`config.mk`:
```
export PLATFORM = asap7
export DESIGN_NAME = spi_sample_receiver
export DESIGN_NICKNAME = d
export VERILOG_FILES = /design/src/rtl/spi_sample_receiver.sv
export SDC_FILE = /design/constraint.sdc
export NUM_CORES = 1
export LEC_CHECK = 0
export ABC_AREA = 0
export BUFFER_PORTS_ARGS = -buffer_cell BUFx2_ASAP7_75t_R
export CAP_MARGIN = 5
export CORE_MARGIN = 2.5
export CORE_UTILIZATION = 52
export CORNER = BC
export DETAILED_ROUTE_END_ITERATION = 10
export PLACE_DENSITY = 0.8
export RECOVER_POWER = 25
export SYNTH_ARGS = -nofsm -noshare
export SYNTH_HDL_FRONTEND = slang
export SYNTH_SLANG_ARGS = --single-unit
```
`constraint.sdc`:
```
# times in ps, capacitances in fF
create_clock -name i_Clock -period 170 [get_ports i_Clock]
set_input_delay 0 -clock i_Clock [delete_from_list [all_inputs] [get_ports i_Clock]]
set_output_delay 0 -clock i_Clock [all_outputs]
set_load 2 [all_outputs]
```
`src/rtl/spi_sample_receiver.sv`:
```
// spi_sample_receiver: SPI target receiver for 24-bit DAC frames (8-bit command, 16-bit code).
// A channel-A frame holds a left sample; the next channel-B frame presents the L/R pair.
// Optional build macro SPI_RX_TIMEOUT_EN bounds how long CS may stay low in a frame.
module spi_sample_receiver #(
    parameter logic [31:0] SAMPLE_OFFSET  = 32'h0002_1000,
    parameter logic [7:0]  RECV_CHANNEL_A = 8'b0011_0001,
    parameter logic [7:0]  RECV_CHANNEL_B = 8'b0011_0010,
    parameter logic [15:0] TIMEOUT_CYCLES = 16'd2048
) (
    input  logic        i_Clock,
    input  logic        i_Reset,
    input  logic        i_SPI_CS,
    input  logic        i_SPI_Clock,
    input  logic        i_SPI_Data,
    output logic [31:0] o_Sample_L,
    output logic [31:0] o_Sample_R,
    output logic        o_Sample_Valid,
    output logic        o_Frame_Error,
    output logic        o_Busy
);

    localparam int unsigned FRAME_BITS = 24;
    localparam int unsigned CNT_W      = 5;
    localparam int unsigned SAMPLE_W   = 32;
    localparam int unsigned CODE_W     = 16;
    localparam int unsigned CMD_W      = 8;
    localparam int unsigned TMO_W      = 16;

    localparam logic [CNT_W-1:0] CNT_MAX   = '1;
    localparam logic [CNT_W-1:0] FRAME_LEN = CNT_W'(FRAME_BITS);

    typedef enum logic [1:0] {
        sm_idle   = 2'd0,
        sm_shift  = 2'd1,
        sm_decode = 2'd2
    } state_t;

    state_t state_q, state_d;

    // Synchroniser stages and edge history
    logic cs_meta, cs_sync, cs_prev;
    logic sck_meta, sck_sync, sck_prev;
    logic dat_meta, dat_sync;
    logic cs_armed_q;

    logic cs_rise_c, cs_fall_c, sck_rise_c;

    // Datapath registers and their next values
    logic [FRAME_BITS-1:0] shift_q, shift_d;
    logic [CNT_W-1:0]      bit_cnt_q, bit_cnt_d;
    logic                  pending_q, pending_d;
    logic [SAMPLE_W-1:0]   held_l_q, held_l_d;
    logic [SAMPLE_W-1:0]   sample_l_d, sample_r_d;
    logic                  valid_d, error_d, busy_d;

    logic [CMD_W-1:0]      cmd_c;
    logic [CODE_W-1:0]     code_c;
    logic [SAMPLE_W-1:0]   recon_c;

`ifdef SPI_RX_TIMEOUT_EN
    logic [TMO_W-1:0] timeout_q, timeout_d;
`else
    // Timeout parameter has no function in this build
    logic [TMO_W-1:0] unused_timeout;
    assign unused_timeout = TIMEOUT_CYCLES;
`endif

    // Undo the DAC scaling (x4) and offset; wraps modulo 2^32
    function automatic logic [SAMPLE_W-1:0] reconstruct(input logic [CODE_W-1:0] code);
        return {14'h0000, code, 2'b00} - SAMPLE_OFFSET;
    endfunction

    assign cmd_c      = shift_q[FRAME_BITS-1 -: CMD_W];
    assign code_c     = shift_q[CODE_W-1:0];
    assign recon_c    = reconstruct(code_c);

    // Reset clears the history to 0, so a frame already under way never shows a CS falling edge
    assign cs_rise_c  = cs_sync & ~cs_prev;
    assign cs_fall_c  = ~cs_sync & cs_prev;
    assign sck_rise_c = sck_sync & ~sck_prev;

    // Two-flop synchronisers plus one stage of history for edge detection
    always_ff @(posedge i_Clock) begin
        if (i_Reset) begin
            cs_meta    <= 1'b0;
            cs_sync    <= 1'b0;
            cs_prev    <= 1'b0;
            sck_meta   <= 1'b0;
            sck_sync   <= 1'b0;
            sck_prev   <= 1'b0;
            dat_meta   <= 1'b0;
            dat_sync   <= 1'b0;
            cs_armed_q <= 1'b0;
        end else begin
            cs_meta    <= i_SPI_CS;
            cs_sync    <= cs_meta;
            cs_prev    <= cs_sync;
            sck_meta   <= i_SPI_Clock;
            sck_sync   <= sck_meta;
            sck_prev   <= sck_sync;
            dat_meta   <= i_SPI_Data;
            dat_sync   <= dat_meta;
            if (cs_sync) begin
                cs_armed_q <= 1'b1;
            end
        end
    end

    // State and datapath registers
    always_ff @(posedge i_Clock) begin
        if (i_Reset) begin
            state_q        <= sm_idle;
            shift_q        <= '0;
            bit_cnt_q      <= '0;
            pending_q      <= 1'b0;
            held_l_q       <= '0;
            o_Sample_L     <= '0;
            o_Sample_R     <= '0;
            o_Sample_Valid <= 1'b0;
            o_Frame_Error  <= 1'b0;
            o_Busy         <= 1'b0;
`ifdef SPI_RX_TIMEOUT_EN
            timeout_q      <= '0;
`endif
        end else begin
            state_q        <= state_d;
            shift_q        <= shift_d;
            bit_cnt_q      <= bit_cnt_d;
            pending_q      <= pending_d;
            held_l_q       <= held_l_d;
            o_Sample_L     <= sample_l_d;
            o_Sample_R     <= sample_r_d;
            o_Sample_Valid <= valid_d;
            o_Frame_Error  <= error_d;
            o_Busy         <= busy_d;
`ifdef SPI_RX_TIMEOUT_EN
            timeout_q      <= timeout_d;
`endif
        end
    end

    // Next-state, frame capture and decode
    always_comb begin
        state_d    = state_q;
        shift_d    = shift_q;
        bit_cnt_d  = bit_cnt_q;
        pending_d  = pending_q;
        held_l_d   = held_l_q;
        sample_l_d = o_Sample_L;
        sample_r_d = o_Sample_R;
        valid_d    = 1'b0;
        error_d    = 1'b0;
        busy_d     = cs_armed_q & ~cs_sync;
`ifdef SPI_RX_TIMEOUT_EN
        timeout_d  = timeout_q;
`endif

        unique case (state_q)
            sm_idle: begin
                if (cs_fall_c) begin
                    shift_d   = '0;
                    bit_cnt_d = '0;
`ifdef SPI_RX_TIMEOUT_EN
                    timeout_d = '0;
`endif
                    state_d   = sm_shift;
                end
            end

            sm_shift: begin
                // CS rising wins over a coincident SCK edge
                if (cs_rise_c) begin
                    state_d = sm_decode;
`ifdef SPI_RX_TIMEOUT_EN
                end else if (timeout_q == TIMEOUT_CYCLES) begin
                    // Back to idle; only a fresh CS falling edge can re-arm
                    error_d   = 1'b1;
                    pending_d = 1'b0;
                    state_d   = sm_idle;
`endif
                end else begin
`ifdef SPI_RX_TIMEOUT_EN
                    timeout_d = timeout_q + TMO_W'(1);
`endif
                    if (sck_rise_c && !cs_sync) begin
                        shift_d = {shift_q[FRAME_BITS-2:0], dat_sync};
                        if (bit_cnt_q != CNT_MAX) begin
                            bit_cnt_d = bit_cnt_q + CNT_W'(1);
                        end
                    end
                end
            end

            sm_decode: begin
                state_d = sm_idle;
                if (bit_cnt_q != FRAME_LEN) begin
                    error_d = 1'b1;
                end else if (cmd_c == RECV_CHANNEL_A) begin
                    held_l_d  = recon_c;
                    pending_d = 1'b1;
                end else if (cmd_c == RECV_CHANNEL_B && pending_q) begin
                    sample_l_d = held_l_q;
                    sample_r_d = recon_c;
                    valid_d    = 1'b1;
                    pending_d  = 1'b0;
                end else begin
                    error_d = 1'b1;
                end
            end

            default: begin
                state_d = sm_idle;
            end
        endcase
    end

endmodule

```
# --- After elaboration in Yosys (flattened, before gate mapping) ---
# Cells that the tools add are included.
# Widths: inputs -> output; s select.
op_classes:
  muxes: 18
  reduce_logical: 14
  n_addsub: 2
  bitwise: 10
  n_eq_ne: 11
op_table:
  columns: ["operator", "n"]
  rows:
  - ["$mux 24", 3]
  - ["$pmux 24 s2", 1]
  - ["$mux 5", 4]
  - ["$sub 18x18->19 const B", 1]
  - ["$eq 8x6->1 const B", 2]
  - ["$ne 2x2->1 const B", 5]
  - ["$ne 5x5->1 const B", 2]
  - ["$pmux 5 s2", 1]
  - ["$reduce_and 4->1", 2]
  - ["$mux 1", 6]
  - ["$not 1->1", 6]
  - ["$reduce_and 3->1", 2]
  - ["$add 5x1->5 const B", 1]
  - ["$reduce_and 5->1", 1]
  - ["$and 1x1->1", 4]
  - ["$mux 2", 2]
  - ["$pmux 2 s2", 1]
  - ["$reduce_bool 2->1", 2]
  - ["$reduce_or 4->1", 1]
  - ["$eq 2x1->1 const B", 1]
  - ["$eq 2x2->1 const B", 1]
  - ["$logic_and 1x1->1", 2]
  - ["$logic_not 2->1", 1]
  - ["$reduce_and 2->1", 1]
  - ["2 further kinds", 2]
totals:
  register_bits: 140
  output_inout_bits: 67
  inputBits: 5
  wordCells: 74

# --- Depth between registers and ports, before layout ---
# Gate-level depths: netlist of the first run.
logic_depth:
  ltp_word: 6
  ltp_mapped: 8
  ltp_nobuf: 5

# --- Worst setup path after synthesis of the first run ---
# Ideal clock, no wire load.
synth_timing:
  path_kind: "flip-flop to flip-flop"
  start: "reg shift_q[18]"
  end: "reg o_Sample_L[30]"
  required_ps: 154.7
  n_path_buf: 3
  t_arrival_ps: 184.8
  path_stages_with_launch: 8
  slack_ps: -30.1
  period_less_slack_ps: 200.1
  setup_time_ps: 15.3
  path_cell_list: "DFFHQNx1 AND2x4 AND5x2 AND4x2 BUFx6f BUFx12f BUFx6f OA211x2"
synth_between:
  elab_chain_len: 3
  elab_cells_between_ends: 5
  classes_between: "2 x eq/ne; 1 x bitwise; 2 x reduce/logical"
synth_lines:
  columns: ["element", "line_no", "rtl"]
  rows:
  - ["start, declared", "49", "logic [FRAME_BITS-1:0] shift_q, shift_d;"]
  - ["start signal, assigned", "127", "shift_q <= shift_d;"]
  - ["$eq 8x6->1, on equally long branches", "201, 198", null]
  - ["$logic_and 1x1->1 or $not 1->1 (tied branches)", null, null]
  - ["$reduce_and 4->1 (no line) *", null, null]
  - ["end signal, assigned", "131", "o_Sample_L <= sample_l_d;"]
  - ["end, declared", "15", "output logic [31:0] o_Sample_L,"]
# Every way passes the cells marked *; elsewhere a longest branch is shown, timed or not.
# A chain may end at the register's enable or synchronous reset.

# --- Final worst setup path of the first run ---
layout_timing:
  start: "reg bit_cnt_q[4]"
  end: "reg o_Sample_L[7]"
layout_between:
  elab_chain_len: 3
layout_lines:
  columns: ["element", "line_no", "rtl"]
  rows:
  - ["start, declared", "50", "logic [CNT_W-1:0] bit_cnt_q, bit_cnt_d;"]
  - ["start signal, assigned", "128", "bit_cnt_q <= bit_cnt_d;"]
  - ["$ne 5x5->1", "196", "if (bit_cnt_q != FRAME_LEN) begin"]
  - ["$not 1->1 (no line)", null, null]
  - ["$reduce_and 4->1 (no line)", null, null]
# No other way between the ends.

==> results of run 1 <==
cell usage after synthesis:
library cell	count	area [um^2]
NAND3x1	3	0.481
OA21x2	12	1.22
XOR2x2	3	0.481
AOI211x1	8	1.40
AOI21x1	20	2.33
AND2x2	28	2.45
AND3x1	7	0.612
BUFx3	1	0.0875
AND5x2	2	0.583
AND4x2	2	0.233
XNOR2x2	4	0.642
AND5x1	1	0.117
BUFx6f	2	0.292
AO21x1	5	0.437
OR5x1	1	0.117
OR3x1	20	1.75
NOR2x1	14	1.22
TIELOx1	1	0.0437
BUFx12f	5	1.31
AND2x4	1	0.146
AO22x1	1	0.131
OR2x4	4	0.467
OA211x2	43	5.02
NAND2x1	45	3.94
BUFx2	49	3.57
INVx1	69	3.02
OR2x2	11	0.962
MAJx2	1	0.131
DFFHQNx1	95	27.7
OR4x1	4	0.408
AND4x1	2	0.204
worst min-delay path, stage by stage:
cell and delay, ps:
BUFx2 10, BUFx2 11, BUFx2 11, BUFx2 14, NOR2x1 6, BUFx2 12
what timing repair did:
item | CTS | global route
cloned | 4 | 2
pin swaps | 8 | 34
setup buffers | 3 | 1
endpoints found under the setup margin | 76 | 77
hold buffers | 16 | 0
endpoints found under the hold margin | 31 | 0
gates resized for setup | 14 | 15
cells by family after synthesis:
family	after synthesis
compound gates	89
other cells	1
xor+xnor	7
buf+inv	126
fa+ha+maj	1
simple gates	145
flops	95
cell type report:
type	instances	share of cell area, %
sequential	95	37.2
clock inverter	4	1.09
tap	78	3.05
clock buffer	12	2.99
multi-input combinational	242	35.2
inverter	69	4.04
tie	4	0.234
timing repair buffer	139	16.2
registers in the layout, indices dropped and copies added, names as in the netlist, 2 cells and up:
name,count
bit_cnt_q,5
o_Sample_L,17
o_Sample_R,17
held_l_q,17
state_q,2
shift_q,24
power groups by stage:
stage          logic (mW)  registers [mW]  clock network [mW]
2_1_floorplan      0.0443           0.883                   0
3_3_place_gp       0.0538           0.883                   0
3_5_place_dp       0.0544           0.883                   0
4_1_cts            0.0656           0.849               0.702
5_1_grt            0.0716           0.849               0.726
6_report           0.0685           0.849               0.698
worst max path at each step:
stage                      to  slack [ps]
3_3_place_gp   o_Sample_L[15]         -15
5_1_grt         o_Sample_L[7]         -17
4_1_cts         o_Sample_L[7]         -12
6_report        o_Sample_L[7]         -13
3_5_place_dp   o_Sample_L[16]         -18
2_1_floorplan  o_Sample_R[10]         -28
metal layers:
layer	global-route usage, %	vias up	share of wire [%]
M3	12.4	192	52
M6	0	0	0
M7	0	-	0
M2	11.1	2054	36
M1	-	1654	-
M5	1.82	0	3.9
M4	1.62	61	7.7
metrics by stage:
step / cell area [um^2] / util [%]
after floorplan: 62.0 / -
after global placement: 68.4 / 60.1
after detailed placement: 68.4 / 60.1
after CTS: 73.8 / 64.9
after global routing: 74.6 / 65.6
final: 74.6 / 65.6
==> results.md, run 1 <==
- Clock Power Share: 43.2%
- Hold Vio Cnt, Final: 0
- Area of the multi-input gates: 26.3 um^2
- RSZ-0062 raised after global routing: yes
- Net Switching: 0.360 mW
- Initial core utilization: 54.1%
- Mapped Cells: 464
- CP Max Fanout: 13
- Die area: 252 um^2
- DR WL/cell: 1.79 um
- Max IR drop VDD: 12600 uV
- Total grt overflow: 0
- Yosys Warn Count: 1
- Clock latency on the worst-skew pair: 49 ps
- CP Depth: 7
- Worst setup margin: -13.2 ps
- Hold endpoint: sck_sync
- Dpl ws: -17.5 ps
- Sequential fraction of the synthesis area: 45.0%
- Sequential Area: 27.7 um^2
- Xor/xnor share of the synthesized area: 1.83%
- Post-Layout Cell Count: 643
- Global-route wire length before repair: 1850 um
- Most common cell after layout, fill and taps aside: DFFHQNx1
- Power Dens Cells: 21700 mW/mm^2
- Least-Margin Pin Slew: 61.3 ps
- H-tree levels: 3
- Min Tclk post-route: 183 ps
- Drc violations: 0
- Logic pwr share: 4.2%
- Final HPWL DP: 822 um
- # setup viols final: 59
- Worst-path clk slew: 22 ps
- Clk sink count: 95
- Post-synthesis compound-gate area fraction: 17.1%
- CP endpoint kind: flop
- Via count: 3961
- Most frequent cells in the layout: DFFHQNx1, BUFx2, INVx1
- Antenna cells: 0
- Buffers added on ports: 67
- Nets: 565
- Total chip power: 1.62 mW
- Syn Area/Cell: 0.133 um^2
- CP Data Arrival Time: 233 ps
- Placement Rows: 39
- Share of cells above drive strength 1: 49.0%
- Routed M2 length: 415 um
- Total of max-cap violations: 0
- Flop2flop setup slack: -13 ps
- Largest net degree at the start of global routing: 35
- Sequential Power Share: 52.5%
- Post-route clock skew: 3.69 ps
- Worst-path cell chain: INVx1 > AND5x2 > AND4x2 > BUFx6f > BUFx6f > NAND2x1 > OA211x2
- Failing checks: negative setup slack
- DR WL M4: 89 um
- CP peak stage delay: 41 ps
- Worst setup path startpoint: bit_cnt_q[4]
- Worst hold path cell count: 6
- P_leak: 55.3 nW
- Fill cell count: 543
- Slew Viols, Final: 0
- Outcome: finished with violations
- Slowest cell on crit path: DFFHQNx1
- Switch share: 22.3%
- R2r worst-path depth: 7
- Number of global-route vias before repair: 3782
- Worst EP required: 220 ps
- Ports: 72
- WL M3: 599 um
- Max-slew headroom: 80.8%
- Avg Vias per Cell: 6.16
- CP delay by family, top: simple AND/OR/NAND/NOR gates
- Post-Route WL: 1150 um
- Buf+Inv Stages, Crit Path: 3
- Pint: 1.26 mW
- Num CTS Buffers: 9
- Startpoint class of the critical path: flop
- Die Ht: 15.9 um
- Max frequency: 5460 MHz
- Cell area after synthesis: 61.5 um^2
- Worst R2R Start: bit_cnt_q[4]
- Area Overhead vs Synth: 21.3%
- Root Buffer: BUFx4
- Simple-gate share of the synthesized area: 22.3%
- 1st-pass router iterations: 4
- Hold Path Class: primary input to flop
- Core Box Area: 114 um^2
- Max Buffers Root-to-Sink: 2
- Hold Crit Start: i_Reset
- CTS tree: built
- Final Cycle Share: 108%
- Die X: 15.9 um
- RR Endpoint: o_Sample_L[7]
- Setup TNS: -390 ps
- Seq cells post-synth: 95
- Placed Cells: 601
- DR iter-0 viols: 57
- Fin Hold WS: 2.98 ps
- All-layer global routing usage: 5.59%
- Synth unique cells: 31
- Area share of fa/ha/maj cells after synthesis: 0.213%
- Largest family of logic cells by synthesized area: simple AND/OR/NAND/NOR gates
- Crit path top cell by count: BUFx6f
- Placer Congestion: 0.515
- ANT nets after route: 0
- CP Class: flop to flop
Note: power is estimated with default switching activity, not from simulation.
==> run 2, diff against run 1 <==
Settings changed: CORE_MARGIN 2.5 to 2, PLACE_DENSITY 0.8 to 0.87, SETUP_SLACK_MARGIN from default to 5.0.
==> run 2 against run 1 <==
  * The flow still finishes with violations (negative setup slack)
  * Setup slack got worse by 0.60 ps
  * Final cell count increased by 0.31%
  * Global-route usage increased by 0.52 points
  * Non-clock buffer count increased by 2
  * Fmax decreased by 0.32%
  * Critical path depth unchanged
  * Highest routed layer unchanged
  * Cell area decreased by 0.21%
  * Via count increased by 4.5%
  * Critical endpoint is now o_Sample_L[9]
  * Combinational power increased by 2%
==> results.md, run 2 (same netlist as run 1, synthesis figures left out) <==
- CP Max Fanout: 18
- Setup TNS: -409 ps
- Clk sink count: 95
- Failing checks: negative setup slack
- Routed M2 length: 428 um
- H-tree levels: 3
- Util after Layout: 65.5%
- Total chip power: 1.43 mW
- Die area: 221 um^2
- Net Switching: 0.349 mW
- Worst-path clk slew: 21 ps
- Total grt overflow: 0
- Max IR drop VDD: 11300 uV
- RSZ-0062 raised after global routing: yes
- Clock Power Share: 35.6%
- Post-Route WL: 1180 um
- Slew Viols, Final: 0
- DR WL M4: 72 um
- Pint: 1.08 mW
- Global-route wire length before repair: 1830 um
- DR iter-0 viols: 124
- Max Buffers Root-to-Sink: 2
- Hold Vio Cnt, Final: 0
- Least-Margin Pin Slew: 74.5 ps
- Placer Congestion: 0.558
- Nets: 567
- P_leak: 55.9 nW
- Final HPWL DP: 805 um
- Avg Vias per Cell: 6.42
- Placed Cells: 597
- WL M3: 646 um
- Most common cell after layout, fill and taps aside: DFFHQNx1
- Most frequent cells in the layout: DFFHQNx1, BUFx2, INVx1
- Buffers added on ports: 67
- Antenna cells: 0
- Core Box Area: 114 um^2
- Ports: 72
- Outcome: finished with violations
- Startpoint class of the critical path: flop
- Share of cells above drive strength 1: 50.1%
- Worst EP required: 219 ps
- Max frequency: 5440 MHz
- Clock latency on the worst-skew pair: 49 ps
- Initial core utilization: 54.1%
- Final Cycle Share: 108%
- Logic pwr share: 4.9%
- Die X: 14.9 um
- CP endpoint kind: flop
- Root Buffer: BUFx4
- CTS tree: built
- Largest net degree at the start of global routing: 37
- CP Class: flop to flop
- Drc violations: 0
- Num CTS Buffers: 9
- Max FFs per register: 24
- Largest register by flop count: shift_q
- Fin Hold WS: 1.82 ps
- Placement Rows: 39
- Hold Path Class: primary input to flop
- Die Ht: 14.9 um
- Min Tclk post-route: 184 ps
- Post-route clock skew: 3.52 ps
- Max-slew headroom: 76.7%
- Power Dens Cells: 19100 mW/mm^2
- # setup viols final: 68
- Number of global-route vias before repair: 3888
- Post-Layout Cell Count: 645
- Total of max-cap violations: 0
- Sequential Power Share: 59.5%
- CP Data Arrival Time: 232 ps
- All-layer global routing usage: 6.12%
- Worst setup margin: -13.8 ps
- Via count: 4141
- Area Overhead vs Synth: 21.0%
- Switch share: 24.5%
- DR WL/cell: 1.83 um
- ANT nets after route: 0
- 1st-pass router iterations: 3
run 2: cell count changes in the layout (fill, tap and decap cells not counted), sizes merged:
cell	change
BUF	+1
INV	+1
run 2: path summary, 6_finish.rpt:
kind / to / from / slack, ps / depth (start not counted)
min: sck_prev / i_Reset / 2 / 5
max: o_Sample_L[9] / shift_q[18] / -14 / 7
min reg2reg: cs_sync / cs_meta / 33 / 1
max reg2reg: o_Sample_L[9] / shift_q[18] / -14 / 7
run 2: metrics by stage:
stage	setup slack, ps	area, um^2
floorplan	-28.2	62.4
global placement	-13.2	68.0
detailed placement	-17.0	68.0
CTS	-11.0	73.2
global route	-17.0	74.5
finish	-13.8	74.5
run 2: timing repair:
item | CTS | global route
setup buffers | 5 | 2
pin swaps | 29 | 17
endpoints found under the hold margin | 35 | 0
hold buffers | 16 | 0
cloned | 7 | 2
setup endpoints to repair | 81 | 82
resized for setup | 22 | 15
run 2: critical path, cell delays in order, from the launching register on:
cell,delay (ps)
DFFHQNx1,43
AND2x4,17
AND5x2,23
AND4x2,32
BUFx6f,18
BUFx12f,16
NAND2x1,7
OA211x2,25
run 2: routing by layer:
| layer | GRT usage (%) | up-vias | part of all wire, % |
|---|---|---|---|
| M1 | - | 1658 | - |
| M2 | 12.7 | 2225 | 36 |
| M3 | 13.3 | 203 | 55 |
| M4 | 1.64 | 55 | 6.1 |
| M5 | 1.77 | 0 | 3.0 |
| M6 | 0 | 0 | 0 |
| M7 | 0 | - | 0 |
run 2: final cells by class:
| type | instances | area (um^2) |
|---|---|---|
| fill | 446 | 39.3 |
| sequential | 95 | 27.7 |
| multi-input combinational | 242 | 26.5 |
| timing repair buffer | 141 | 12.6 |
| inverter | 69 | 3.02 |
| tap | 78 | 2.27 |
| clock buffer | 11 | 1.27 |
| clock inverter | 5 | 0.860 |
| tie | 4 | 0.175 |
run 2: power by group through the flow:
stage / logic, mW / clock network [mW] / registers, mW
floorplan: 0.0456 / 0 / 0.884
global placement: 0.0537 / 0 / 0.883
detailed placement: 0.0545 / 0 / 0.883
CTS: 0.0674 / 0.505 / 0.849
global route: 0.0728 / 0.530 / 0.849
finish: 0.0698 / 0.507 / 0.849
==> run 3, diff against run 2 <==
Settings changed: CTS_CLUSTER_DIAMETER from default to 50, REMOVE_ABC_BUFFERS from default to 1.
==> run 3 against run 2 <==
  * The run still ends with negative setup slack unresolved
  * Final cell count is 1.7% higher
  * Global-route usage is 0.25 points higher
  * Sequential share of layout area is 0.51 points lower
  * Routed wire length is 1.3% lower
  * Die area stayed put
  * Sequential cell count stayed put
  * Fmax is 3.2% lower
==> results.md, run 3 (same netlist as run 1, synthesis figures left out) <==
- H-tree levels: 3
- Drc violations: 0
- Global-route wire length before repair: 1910 um
- Startpoint class of the critical path: flop
- Fin Hold WS: 0.374 ps
- 1st-pass router iterations: 4
- R2r worst-path depth: 7
- All-layer global routing usage: 6.37%
- Placement Rows: 39
- Root Buffer: BUFx4
- Avg Vias per Cell: 6.31
- RSZ-0062 raised after global routing: yes
- Max Buffers Root-to-Sink: 2
- Die X: 14.9 um
- Initial core utilization: 54.1%
- Max frequency: 5270 MHz
- Util after Layout: 66.3%
- Clock latency on the worst-skew pair: 49 ps
- Placed Cells: 599
- Num CTS Buffers: 9
- Ports: 72
- CP Class: flop to flop
- RR Endpoint: o_Sample_L[8]
- Die Ht: 14.9 um
- CP endpoint kind: flop
- Worst EP required: 216 ps
- Flop2flop setup slack: -20 ps
- Number of global-route vias before repair: 4006
- Nets: 578
- Outcome: finished with violations
- Post-Layout Cell Count: 656
- Max-slew headroom: 67.1%
- Via count: 4142
- # setup viols final: 79
- Most common cell after layout, fill and taps aside: DFFHQNx1
- Buffers added on ports: 67
- Dpl ws: -27.3 ps
- Die area: 221 um^2
- Hold Vio Cnt, Final: 0
- Failing checks: negative setup slack
- Worst setup path startpoint: shift_q[23]
- Largest register by flop count: shift_q
- Slew Viols, Final: 0
- Area Overhead vs Synth: 22.6%
- Least-Margin Pin Slew: 105 ps
- Core Box Area: 114 um^2
- Antenna cells: 0
- P_leak: 57.9 nW
- Most frequent cells in the layout: DFFHQNx1, BUFx2, INVx1
- Largest net degree at the start of global routing: 58
- Total grt overflow: 0
- Max FFs per register: 24
- Post-route clock skew: 3.96 ps
- CTS tree: built
- DR iter-0 viols: 71
- Placer Congestion: 0.527
- CP Max Fanout: 7
- Clk sink count: 95
- Worst-path clk slew: 22 ps
- Max IR drop VDD: 9750 uV
- Final Cycle Share: 112%
- Fill cell count: 469
- Share of cells above drive strength 1: 50.0%
- Final HPWL DP: 760 um
- Post-Route WL: 1170 um
- ANT nets after route: 0
- Hold Path Class: primary input to flop
- Total of max-cap violations: 0
- Worst setup margin: -19.9 ps
- Setup crit end: o_Sample_L[8]
- Min Tclk post-route: 190 ps
- Power Dens Cells: 19200 mW/mm^2
- Sequential Area: 27.7 um^2
- Worst R2R Start: shift_q[23]
- Area of the multi-input gates: 26.3 um^2
- CP Data Arrival Time: 236 ps
- Total chip power: 1.44 mW
- DR WL/cell: 1.78 um
-- run 3: power by group --
part / switching (mW) / internal, mW / total (mW)
Sequential: 0.00515 / 0.844 / 0.849
Clock: 0.291 / 0.234 / 0.525
Combinational: 0.0379 / 0.0331 / 0.0710
Total: 0.334 / 1.11 / 1.44
-- run 3: what timing repair did --
item,4_1_cts,5_1_grt
endpoints found under the hold margin,40,0
pin swaps,55,12
gates cloned,14,0
setup endpoints to repair,83,82
setup buffers,9,2
gates resized for setup,47,9
hold buffers,16,0
-- run 3: how the worst min path moves through the flow --
stage	end	depth (start not counted)	slack [ps]	start
global placement	dat_meta	2	14	i_SPI_Data
global route	sck_sync	5	1	i_Reset
detailed placement	dat_meta	2	14	i_SPI_Data
CTS	cs_sync	5	0.7	i_Reset
floorplan	bit_cnt_q[0]	1	-5	i_Reset
finish	cs_sync	5	0.4	i_Reset
-- run 3: worst max-delay path: stages, from the launching register on --
cell	delay, ps
DFFHQNx1	43
AND2x4	17
AND5x2	23
AND4x2	34
BUFx6f	19
BUFx3	16
NAND2x1	5
OA211x2	25
-- run 3: final cells by class --
type	instances	share of cell area [%]
flip-flops and latches	95	36.7
multi-input cells	242	34.9
repair buffers	152	18.7
inverters	69	4.00
well taps	78	3.02
clock buffers	12	1.99
clock inverters	4	0.425
tie cells	4	0.232
-- run 3: per-stage QoR --
step	TNS, ps	instance area (um^2)
global route	-995	75.4
finish	-678	75.4
global placement	-858	67.9
floorplan	-4454	56.4
detailed placement	-1003	67.9
CTS	-498	74.7
-- run 3: layer usage --
layer  part of all wire (%)  track usage, %  wire length [um]  vias to the layer above
M1                        -               -                 -                     1680
M2                       39            14.2               453                     2165
M3                       49            12.7               572                      251
M4                      9.2            2.17               108                       46
M5                      2.9            1.93                34                        0
M6                        0               0                 0                        0
M7                        0               0                 0                        -
